--- src/rtl/serial_adder_pkg.sv ---
// Shared definitions for the bit-serial adder: FSM state type, state
// encodings and a helper that sizes the bit counter.
package serial_adder_pkg;

    // FSM state, kept as plain vector constants for compatibility with
    // older tools that handle localparam encodings better than enums.
    typedef logic [1:0] state_t;

    localparam state_t ST_IDLE = 2'd0;
    localparam state_t ST_ADD  = 2'd1;
    localparam state_t ST_DONE = 2'd2;

    // Bit counter width: enough to hold WIDTH-1, never narrower than 1 bit.
    function automatic int cnt_width(input int width);
        return (width > 1) ? $clog2(width) : 1;
    endfunction

endpackage

--- src/rtl/serial_adder_full_adder.sv ---
// Single-bit full adder; the only arithmetic element in the serial datapath.
module full_adder (
    input  logic a_in,
    input  logic b_in,
    input  logic c_in,
    output logic sum_out,
    output logic carry_out
);

    assign sum_out   = a_in ^ b_in ^ c_in;
    assign carry_out = (a_in & b_in) | (c_in & (a_in ^ b_in));

endmodule

--- src/rtl/serial_adder.sv ---
// Bit-serial adder: captures two WIDTH-bit operands plus carry-in on start,
// adds one bit pair per cycle LSB first through a single full adder, and
// presents {carry_out, sum_out} with a one-cycle done pulse.
// Optional feature: define SERIAL_ADDER_OVF_EN to add ovf_out, the
// two's-complement signed overflow flag of the completed addition.
module serial_adder
    import serial_adder_pkg::*;
#(
    parameter int WIDTH = 8
) (
    input  logic             clk,
    input  logic             rst_n,
    input  logic             start,
    input  logic [WIDTH-1:0] a_in,
    input  logic [WIDTH-1:0] b_in,
    input  logic             c_in,
    output logic [WIDTH-1:0] sum_out,
    output logic             carry_out,
    output logic             busy,
    output logic             done
`ifdef SERIAL_ADDER_OVF_EN
    ,
    output logic             ovf_out
`endif
);

    localparam int CW = cnt_width(WIDTH);

    state_t           state;
    logic [WIDTH-1:0] a_sh;
    logic [WIDTH-1:0] b_sh;
    logic [WIDTH-1:0] res_sh;
    logic [WIDTH-1:0] res_next;
    logic             carry_q;
    logic [CW-1:0]    cnt;
    logic             fa_sum;
    logic             fa_carry;
    logic             last_bit;
    logic             finish;

    // One full adder serves every bit position in turn.
    full_adder u_fa (
        .a_in      (a_sh[0]),
        .b_in      (b_sh[0]),
        .c_in      (carry_q),
        .sum_out   (fa_sum),
        .carry_out (fa_carry)
    );

    assign last_bit = (cnt == CW'(WIDTH - 1));
    assign finish   = (state == ST_ADD) && last_bit;
    assign busy     = (state == ST_ADD) || (state == ST_DONE);
    assign done     = (state == ST_DONE);

    // Result shift register next value: new sum bit enters at the MSB end.
    always_comb begin
        // NOTE: default assignment first so every path drives res_next and no latch is inferred.
        res_next            = res_sh >> 1;
        res_next[WIDTH-1]   = fa_sum;
    end

    // FSM and serial datapath; result outputs only update on the final bit.
    always_ff @(posedge clk or negedge rst_n) begin
        // NOTE: the operand/result shift registers are reset too, so no X ever reaches the outputs.
        if (!rst_n) begin
            state     <= ST_IDLE;
            a_sh      <= '0;
            b_sh      <= '0;
            res_sh    <= '0;
            carry_q   <= 1'b0;
            cnt       <= '0;
            sum_out   <= '0;
            carry_out <= 1'b0;
        end else begin
            // NOTE: non-blocking assignments so every register samples pre-edge values.
            case (state)
                ST_IDLE: begin
                    if (start) begin
                        a_sh    <= a_in;
                        b_sh    <= b_in;
                        carry_q <= c_in;
                        cnt     <= '0;
                        state   <= ST_ADD;
                    end
                end
                ST_ADD: begin
                    a_sh    <= a_sh >> 1;
                    b_sh    <= b_sh >> 1;
                    carry_q <= fa_carry;
                    res_sh  <= res_next;
                    cnt     <= cnt + CW'(1);
                    if (last_bit) begin
                        sum_out   <= res_next;
                        carry_out <= fa_carry;
                        state     <= ST_DONE;
                    end
                end
                ST_DONE: begin
                    state <= ST_IDLE;
                end
                default: begin
                    state <= ST_IDLE;
                end
            endcase
        end
    end

`ifdef SERIAL_ADDER_OVF_EN
    // Signed overflow: carry into the top bit differs from carry out of it.
    always_ff @(posedge clk or negedge rst_n) begin
        if (!rst_n) begin
            ovf_out <= 1'b0;
        end else if (finish) begin
            ovf_out <= carry_q ^ fa_carry;
        end
    end
`else
    // Without the overflow option the finish strobe only feeds lint hygiene.
    logic unused_finish;
    assign unused_finish = finish;
`endif

endmodule

--- config.mk ---
export PLATFORM = ihp-sg13g2
export DESIGN_NAME = serial_adder
export DESIGN_NICKNAME = d
export VERILOG_FILES = /design/src/rtl/serial_adder_pkg.sv /design/src/rtl/serial_adder_full_adder.sv /design/src/rtl/serial_adder.sv
export SDC_FILE = /design/constraint.sdc
export NUM_CORES = 1
export LEC_CHECK = 0
export BUFFER_PORTS_ARGS = -buffer_cell sg13g2_buf_2
export CAP_MARGIN = 20
export CORE_MARGIN = 22
export CORE_UTILIZATION = 57
export DETAILED_ROUTE_END_ITERATION = 7
export MAX_ROUTING_LAYER = Metal4
export PLACE_DENSITY = 0.95
export SYNTH_ARGS = -nofsm -noshare
export SYNTH_HDL_FRONTEND = slang
export SYNTH_SLANG_ARGS = --single-unit
--- constraint.sdc ---
create_clock -name clk -period 1.5 [get_ports clk]
set_input_delay 0.075 -clock clk [delete_from_list [all_inputs] [get_ports clk]]
set_output_delay 0.075 -clock clk [all_outputs]
set_load 0.02 [all_outputs]
==> qor.yml, run 1 <==
clocking:
  cts-buffers-inserted: 9
  clockBufferDepth: 2
  cts_setup_buffers: 0
  cts.clk_slew.worst_paths_ps: 40
  cts_hold_buf: 0
  cts_resized: 0
  clock_latency_ps: 220
  cts_tree: "built"
  cts.sinks: 38
  cts.htree.levels: 3
  root_buffer: "buf_4"
die:
  floorplan.core_area_um2: 5340
  dieArea_um2: 14100
  rows: 19
  start_util_pct: 59.5
  die_h_um: 119
  die_w_um: 119
  io-pin-count: 31
  n_tap_cell: 0
timing:
  rsz0062_at_grt: "no"
  drv_fanout: 0
  fin_tns_setup_ps: 0
  post-route-period-util_pct: 77.7
  setup_viol: 0
  fmax_mhz: 858
  fin_crit_ps: 1170
  slew_headroom_pct: 90.9
  slew_viol_final: 0
  fin_worst_skew_ps: 5.10
  whs_ps: 33.0
  worstMarginPinSlew_ps: 229
  hold_viol_final: 0
place:
  io_buffers: 30
  dp_hpwl_um: 3720
  globalplace.congestion: 0.654
  placed_cells: 161
grt:
  grt_use_total_pct: 6.97
  antenna_found_initial: 0
  grt_pass1_vias: 1171
  gr-total-overflow: 0
  grt_pass1_wl_um: 7500
  grt_max_degree: 9
final_layout:
  final_cell_count_no_fill: 172
  drive_gt1_share_pct: 27.3
  area_growth_pct: 10.7
  antennaDiodeCount: 0
  fin_nets: 192
min_path:
  hold_path.startpoint: "b_in[7]"
  hp-class: "in -> reg"
routing:
  routed.top_layer: "Metal4"
  dr_total_vias: 1065
  wl_per_cell_um: 28.2
  drt_first_pass_iters: 4
  metal4WireLength_um: 75
  metal3_length_um: 2260
  drt_wl_total_um: 4860
  ant_nets: 0
  wl_metal2_um: 2530
  drc: 0
  vias_per_cell: 6.19
  drt_iter0_drc: 60
synthesis:
  synthesis.area_um2: 3180
  avgSynthCellArea_um2: 25.4
  synth-simple-area-share_pct: 5.65
  synth_cell_type_count: 24
  muxShareOfSynthArea_pct: 25.2
  synth_xor_area_share_pct: 0.913
  synth_comb_area_leader: "multiplexers"
  synthCells: 125
  ys_seq_area_share_pct: 58.5
  yosysWarnings: 1
  synth_top_flop_cell: "dfrbpq_1"
  ys_ff_latch: 38
  synth-compound-area-share_pct: 3.93
  syn_nets: 145
flow_run:
  cap_viol_max_count: 0
critical_path:
  critPathMaxFanout: 8
  rr_startpoint: "state[0]$_DFFE_PN0P_"
  critPathArrivalTime_ps: 1270
  path_class: "reg -> reg"
  critPathRequiredTime_ps: 1600
  end_kind: "register"
  worstSetupStartpointType: "register"
  startpoint: "state[0]$_DFFE_PN0P_"
run_status:
  status: "finished, final reports clean"
power_and_ir_drop:
  power.leakage_nw: 140
  powerDensity_nw_per_um2: 1070
  vdd_drop_max_mv: 8.84
==> synth_stat cells, types with 2 or more instances <==
| master | n | share of area [%] |
|---|---|---|
| mux2_1 | 42 | 24 |
| dfrbpq_1 | 38 | 59 |
| nor2_1 | 6 | 1.4 |
| o21ai_1 | 6 | 1.7 |
| a22oi_1 | 4 | 1.4 |
| a21oi_1 | 3 | 0.86 |
| inv_1 | 3 | 0.51 |
| buf_16 | 2 | 2.9 |
| buf_4 | 2 | 0.91 |
| buf_8 | 2 | 1.5 |
| mux2_2 | 2 | 1.3 |
| nand2_1 | 2 | 0.46 |
| xnor2_1 | 2 | 0.91 |
==> critical path, stage by stage (launching register included) <==
cell and delay [ps]:
dfrbpq_1 190, buf_1 190, nand2b_2 220, buf_2 190, mux2_1 150, mux2_1 110
==> area by class of cell <==
| class | instances | area [um2] |
|---|---|---|
| inverters | 3 | 16.3 |
| flip-flops and latches | 38 | 1860 |
| multi-input cells | 78 | 1140 |
| clock buffers | 9 | 131 |
| clock inverters | 2 | 10.9 |
| fillers | 234 | 1820 |
| repair buffers | 42 | 365 |
==> worst paths after layout <==
check                                        end  slack (ps)  cells past startpoint
max                          a_sh[6]$_DFFE_PN0P_         330                      5
min                          b_sh[7]$_DFFE_PN0P_          30                      3
max reg2reg                  a_sh[6]$_DFFE_PN0P_         330                      5
min reg2reg                  a_sh[7]$_DFFE_PN0P_         310                      2
max in group asynchronous  res_sh[4]$_DFFE_PN0P_         950                      3
min in group asynchronous    a_sh[2]$_DFFE_PN0P_          90                      1
==> report_power, final <==
part           total [mW]  internal, mW  switching, mW
logic                1.09         0.659          0.435
clock network       0.443         0.224          0.219
registers            2.21          2.02          0.196
==> cell families (layout without fill, tap and decap cells) <==
logic type / count (synthesis) / in the layout
multiplexers: 44 / 44
flip-flops: 38 / 38
AND/OR/NAND/NOR: 19 / 19
AO/OA/AOI/OAI: 13 / 13
buffers and inverters: 9 / 56
XOR/XNOR: 2 / 2
==> sequential cells by signal (all words and copies together) (netlist names) <==
signal and flops:
carry_q 1, a_sh 8, res_sh 7, cnt 3, carry_out 1, b_sh 8
sum_out 8, state 2
==> routing by layer <==
metal | global-route usage [%] | vias to the layer above
Metal4 | 0 | 0
Metal3 | 8.00 | 14
Metal1 | - | 567
Metal2 | 12.6 | 484
Metal5 | - | -
==> layout by cell type (no fill, tap or decap) <==
master and count:
a21oi_1 3, or2_1 1, buf_2 33, nand2b_2 1
nand2_1 2, o21ai_1 6, nand3b_1 1, nor2b_2 1
nand4_1 1, buf_4 9, and2_1 1, nand3_1 1
a22oi_1 4, nand2b_1 1, nor2b_1 1, and4_1 1
buf_1 9, xnor2_1 2, dfrbpq_1 38, mux2_2 2
mux2_1 42, nor2_2 1, inv_1 5, nor2_1 6
==> through the flow <==
step | worst slack [ps] | power [mW] | util, % | cell area, um2
3_3_place_gp | 372 | 3.28 | 63.2 | 3380
5_1_grt | 277 | 3.93 | 65.9 | 3520
2_1_floorplan | 506 | 3.12 | - | 3180
3_5_place_dp | 343 | 3.34 | 63.2 | 3380
6_report | 335 | 3.75 | 65.9 | 3520
4_1_cts | 329 | 3.79 | 65.9 | 3520
No activity file was read; power rests on OpenSTA's default activity.
==> run 2: changes to the inputs <==
--- a/config.mk
+++ b/config.mk
@@ -8,10 +8,10 @@
 export BUFFER_PORTS_ARGS = -buffer_cell sg13g2_buf_2
 export CAP_MARGIN = 20
 export CORE_MARGIN = 22
-export CORE_UTILIZATION = 57
+export CORE_UTILIZATION = 50
 export DETAILED_ROUTE_END_ITERATION = 7
 export MAX_ROUTING_LAYER = Metal4
-export PLACE_DENSITY = 0.95
+export PLACE_DENSITY = 0.89
 export SYNTH_ARGS = -nofsm -noshare
 export SYNTH_HDL_FRONTEND = slang
 export SYNTH_SLANG_ARGS = --single-unit
==> constraint.sdc (replaced) <==
create_clock -name clk -period 1 [get_ports clk]
set_input_delay 0.05 -clock clk [delete_from_list [all_inputs] [get_ports clk]]
set_output_delay 0.05 -clock clk [all_outputs]
set_load 0.02 [all_outputs]
==> run 2 against run 1 <==
Net effect:
- largest power group unchanged
- combinational power grew 62%
- clock skew about the same
- clock power increased by 49%
- critical path depth is 1 lower
- non-clock buffer count up 7
==> qor.yml, run 2 (synthesis gave the netlist of run 1 again) <==
grt:
  grt_use_total_pct: 6.45  # -0.52 points
  grt_pass1_wl_um: 7730  # +3.0%
  grt_max_degree: 9  # unchanged
  antenna_found_initial: 0  # unchanged
  grt_pass1_vias: 1213  # +3.6%
  gr-total-overflow: 0  # unchanged
final_layout:
  final_cell_count_no_fill: 179  # +4.1%
  regArea_um2: 1860  # about the same
  reg_top3: "a_sh (8), b_sh (8), sum_out (8)"
  final_common_cell: "mux2_1"
  area_growth_pct: 14.5
  final_cell_mix: "mux2_1, dfrbpq_1, buf_2, buf_4, buf_1"
  antennaDiodeCount: 0  # unchanged
  fill_cells: 280  # +20%
  multi_input_area_um2: 1140  # unchanged
  drive_gt1_share_pct: 29.1  # +1.7 points
  fin_nets: 199  # +3.6%
routing:
  vias_per_cell: 6.11  # -1.4%
  drt_iter0_drc: 37  # -38%
  drc: 0  # unchanged
  drt_wl_total_um: 4800  # -1.2%
  ant_nets: 0  # unchanged
  dr_total_vias: 1093  # +2.6%
  drt_first_pass_iters: 4  # unchanged
  wl_per_cell_um: 26.8  # -5.0%
critical_path:
  startpoint: "state[0]$_DFFE_PN0P_"
  ff2ff_path_depth: 4  # -1
  rr_startpoint: "state[0]$_DFFE_PN0P_"
  reg2reg_slack_ps: 50  # -280 ps
  rr_endpoint: "sum_out[5]$_DFFE_PN0P_"
  worstSetupStartpointType: "register"
  critPathMaxFanout: 7  # -1
  crit_chain: "nor2b_2, and4_1, buf_8, mux2_1"
  path_class: "reg -> reg"
  max_stage_delay_ps: 250  # +30 ps
  critPathRequiredTime_ps: 1100  # -500 ps
  critPathArrivalTime_ps: 1050  # -220 ps
  crit_path_top_delay_cell: "and4_1"
  end_kind: "register"
timing:
  fin_worst_skew_ps: 5.49  # +0.398 ps
  slew_headroom_pct: 90.9  # about the same
  setup_viol: 0  # unchanged
  slew_viol_final: 0  # unchanged
  whs_ps: 36.4  # +3.36 ps
  fin_crit_ps: 948  # -217 ps
  hold_viol_final: 0  # unchanged
  fmax_mhz: 1050  # +23%
  worstMarginPinSlew_ps: 227  # -1.59 ps
  fin_tns_setup_ps: 0  # unchanged
  post-route-period-util_pct: 94.8  # +17 points
  drv_fanout: 0  # unchanged
  rsz0062_at_grt: "no"
run_status:
  status: "finished, final reports clean"
power_and_ir_drop:
  power.leakage_nw: 176  # +26%
  powerDensity_nw_per_um2: 1580  # +48%
  vdd_drop_max_mv: 13.6  # +54%
clocking:
  cts.clk_slew.worst_paths_ps: 40  # about the same
  cts.sinks: 38  # unchanged
  cts_tree: "built"
  clock_latency_ps: 220  # about the same
  clockBufferDepth: 2  # unchanged
  cts-buffers-inserted: 9  # unchanged
  cts.htree.levels: 3  # unchanged
  root_buffer: "buf_4"
place:
  globalplace.congestion: 0.659  # +0.78%
  dp_hpwl_um: 3640  # -2.0%
  io_buffers: 30  # unchanged
  placed_cells: 165  # +2.5%
die:
  dieArea_um2: 15300  # +8.7%
  die_w_um: 124  # +4.3%
  io-pin-count: 31  # unchanged
  start_util_pct: 53.1  # -6.4 points
  floorplan.core_area_um2: 5990  # +12%
  rows: 20  # +1
  n_tap_cell: 0  # unchanged
  die_h_um: 124  # +4.3%
min_path:
  hp-class: "in -> async"
flow_run:
  cap_viol_max_count: 0  # unchanged
run 2: worst max-delay path: cells and delay by family (launching register included):
| family | cells | cell delay (ps) |
|---|---|---|
| multiplexers | 1 | 160 |
| AND/OR/NAND/NOR | 2 | 360 |
| flip-flops | 1 | 190 |
| buffers and inverters | 1 | 120 |
run 2: worst max path at each step:
stage,endpoint,slack (ps),cells past startpoint
CTS,busy,10,4
global route,busy,10,5
floorplan,carry_out$_DFFE_PN0P_,6,5
global placement,b_sh[6]$_DFFE_PN0P_,80,5
finish,sum_out[5]$_DFFE_PN0P_,50,4
detailed placement,b_sh[1]$_DFFE_PN0P_,50,5
run 2: stage by stage:
step	util, %	power, mW	cell area [um2]	worst slack (ps)
finish	60.8	5.75	3640	52.0
global route	60.8	6.03	3640	14.5
CTS	60.4	5.76	3620	12.6
detailed placement	57.7	5.09	3460	51.9
global placement	57.7	5.01	3460	76.0
floorplan	-	4.68	3180	5.99
run 2: power by group:
part	switching (mW)	total, mW	internal [mW]
combinational	0.680	1.77	1.09
clock	0.326	0.661	0.335
sequential	0.283	3.31	3.03
run 2: final cells by class:
| cell class | count | share of cell area, % |
|---|---|---|
| clock buffers | 9 | 3.59 |
| repair buffers | 49 | 13.3 |
| flip-flops and latches | 38 | 51.1 |
| clock inverters | 2 | 0.299 |
| inverters | 3 | 0.448 |
| multi-input cells | 78 | 31.2 |
run 2: timing repair:
item,4_1_cts,5_1_grt
gates resized for setup,1,3
setup buffers,0,2
endpoints found under the setup margin,1,14
hold buffers,1,0
hold endpoints to repair,1,0
pin swaps,0,1
run 2: layer usage:
layer / wire length (um) / up-vias / global-route usage [%]
Metal1: - / 582 / -
Metal2: 2440 / 495 / 11.0
Metal3: 2310 / 16 / 7.90
Metal4: 52 / 0 / 0
Metal5: 0 / - / -
==> run 3: changes to the inputs <==
--- a/config.mk
+++ b/config.mk
@@ -10,6 +10,7 @@
 export CORE_MARGIN = 22
 export CORE_UTILIZATION = 50
 export DETAILED_ROUTE_END_ITERATION = 7
+export HOLD_SLACK_MARGIN = 0.12
 export MAX_ROUTING_LAYER = Metal4
 export PLACE_DENSITY = 0.89
 export SYNTH_ARGS = -nofsm -noshare
==> run 3 against run 2 <==
Net effect:
- fmax barely moved
- clock skew barely moved
- first-iteration DRC count rose by 24%
- routed wire length is 8.0% higher
- total power increased by 0.86%
- critical path type unchanged
- largest cell class unchanged
- largest power group unchanged
- highest routed layer unchanged
==> qor.yml, run 3 (synthesis gave the netlist of run 1 again) <==
run_status:
  status: "finished, final reports clean"
grt:
  grt_max_degree: 9  # unchanged
  grt_pass1_vias: 1292  # +6.5%
  antenna_found_initial: 0  # unchanged
  grt_pass1_wl_um: 8320  # +7.7%
  gr-total-overflow: 0  # unchanged
  grt_use_total_pct: 6.95  # +0.50 points
routing:
  vias_per_cell: 5.96  # -2.3%
  wl_per_cell_um: 26.4  # -1.4%
  drt_wl_total_um: 5180  # +8.0%
  metal3_length_um: 2410  # +4.2%
  dr_total_vias: 1169  # +7.0%
  drt_iter0_drc: 46  # +24%
  routed.top_layer: "Metal4"
  ant_nets: 0  # unchanged
  metal4WireLength_um: 68  # +31%
  drc: 0  # unchanged
  drt_first_pass_iters: 4  # unchanged
  wl_metal2_um: 2710  # +11%
critical_path:
  max_stage_delay_ps: 250  # about the same
  critPathArrivalTime_ps: 1050  # about the same
  path_class: "reg -> reg"
  critPathMaxFanout: 7  # unchanged
  critPathRequiredTime_ps: 1100  # about the same
  crit_chain: "nor2b_2, and4_1, buf_8, mux2_1"
  critPathTopFamily: "simple AND/OR/NAND/NOR gates"
  crit_buf_inv: 1  # unchanged
  end_kind: "register"
  crit_path_top_delay_cell: "and4_1"
  worstSetupStartpointType: "register"
timing:
  fin_worst_skew_ps: 5.51  # +0.0136 ps
  worstMarginPinSlew_ps: 227  # -0.133 ps
  slew_viol_final: 0  # unchanged
  rsz0062_at_grt: "no"
  fin_tns_setup_ps: 0  # unchanged
  setup_viol: 0  # unchanged
  drv_fanout: 0  # unchanged
  finalWorstSetupSlack_ps: 52.9  # +0.942 ps
  fmax_mhz: 1060  # about the same
  post-route-period-util_pct: 94.7  # about the same
  hold_viol_final: 0  # unchanged
  slew_headroom_pct: 90.9  # about the same
  fin_crit_ps: 947  # -0.942 ps
power_and_ir_drop:
  vdd_drop_max_mv: 11.2  # -18%
  powerDensity_nw_per_um2: 1480  # -6.3%
  power.leakage_nw: 165  # -6.5%
clocking:
  cts.clk_slew.worst_paths_ps: 40  # about the same
  cts.htree.levels: 3  # unchanged
  clock_latency_ps: 220  # about the same
  clockBufferDepth: 2  # unchanged
  cts_tree: "built"
  cts-buffers-inserted: 9  # unchanged
  root_buffer: "buf_4"
  cts.sinks: 38  # unchanged
die:
  rows: 20  # unchanged
  io-pin-count: 31  # unchanged
  start_util_pct: 53.1  # unchanged
  dieArea_um2: 15300  # unchanged
  die_w_um: 124  # unchanged
  die_h_um: 124  # unchanged
  floorplan.core_area_um2: 5990  # unchanged
  n_tap_cell: 0  # unchanged
final_layout:
  final_common_cell: "mux2_1"
  fin_nets: 216  # +8.5%
  area_growth_pct: 23.3
  final_cell_mix: "mux2_1, dfrbpq_1, buf_2, dlygate4sd3_1"
  antennaDiodeCount: 0  # unchanged
  fill_cells: 262  # -6.4%
  regArea_um2: 1860  # unchanged
  reg_top3: "a_sh (8), b_sh (8), sum_out (8)"
  final_area_um2: 3920  # +7.6%
  drive_gt1_share_pct: 26.5  # -2.5 points
  multi_input_area_um2: 1140  # unchanged
place:
  globalplace.congestion: 0.659  # unchanged
  io_buffers: 30  # unchanged
  placed_area_um2: 3460  # unchanged
  dp_hpwl_um: 3640  # unchanged
  dp_slack_ps: 51.9  # unchanged
min_path:
  hp-class: "in -> reg"
flow_run:
  cap_viol_max_count: 0  # unchanged
## run 3: cell types whose count changed in the layout (fill, tap and decap cells not counted), sizes merged
cell | before | now
dlygate4sd3 | 1 | 18
## run 3: area by class of cell
| type | count | area share, % |
|---|---|---|
| Clock buffer | 9 | 3.33 |
| Clock inverter | 2 | 0.278 |
| Inverter | 3 | 0.416 |
| Multi-Input combinational cell | 78 | 29.0 |
| Sequential cell | 38 | 47.5 |
| Timing Repair Buffer | 66 | 19.5 |
## run 3: path summary, 6_finish.rpt
| kind | from | end | slack, ps | cells after the start |
|---|---|---|---|---|
| min reg2reg | sum_out[0]$_DFFE_PN0P_ | sum_out[0]$_DFFE_PN0P_ | 320 | 1 |
| min in group asynchronous | rst_n | b_sh[2]$_DFFE_PN0P_ | 420 | 2 |
| max reg2reg | state[0]$_DFFE_PN0P_ | sum_out[5]$_DFFE_PN0P_ | 50 | 4 |
| max in group asynchronous | rst_n | res_sh[4]$_DFFE_PN0P_ | 280 | 3 |
| max | state[0]$_DFFE_PN0P_ | sum_out[5]$_DFFE_PN0P_ | 50 | 4 |
| min | a_in[1] | a_sh[1]$_DFFE_PN0P_ | 140 | 3 |
## run 3: metal layers
layer	track usage, %	vias up
Metal4	0	0
Metal5	-	-
Metal1	-	615
Metal3	8.22	16
Metal2	12.2	538
## run 3: worst reg2reg max path, stage by stage (launching register included)
cell and delay (ps):
dfrbpq_1 190, nor2b_2 110, and4_1 250, buf_8 120, mux2_1 160
## run 3: through the flow
stage / instances / power, mW / utilization, % / hold slack (ps)
after floorplan: 125 / 4.68 / - / 147
after global placement: 165 / 5.01 / 57.7 / 226
after detailed placement: 165 / 5.09 / 57.7 / 229
after CTS: 194 / 5.80 / 65.0 / 125
after global routing: 196 / 6.07 / 65.5 / 126
final: 196 / 5.79 / 65.5 / 136
## run 3: timing repair
item / CTS / global route
hold buffers: 18 / 0
setup buffers: 0 / 2
pin swaps: 0 / 1
resized for setup: 1 / 3
setup endpoints to repair: 1 / 16
endpoints found under the hold margin: 17 / 0
## run 3: power by group
group / internal [mW] / switching, mW
logic: 1.13 / 0.692
registers: 3.03 / 0.284
clock network: 0.335 / 0.326
total: 4.49 / 1.30
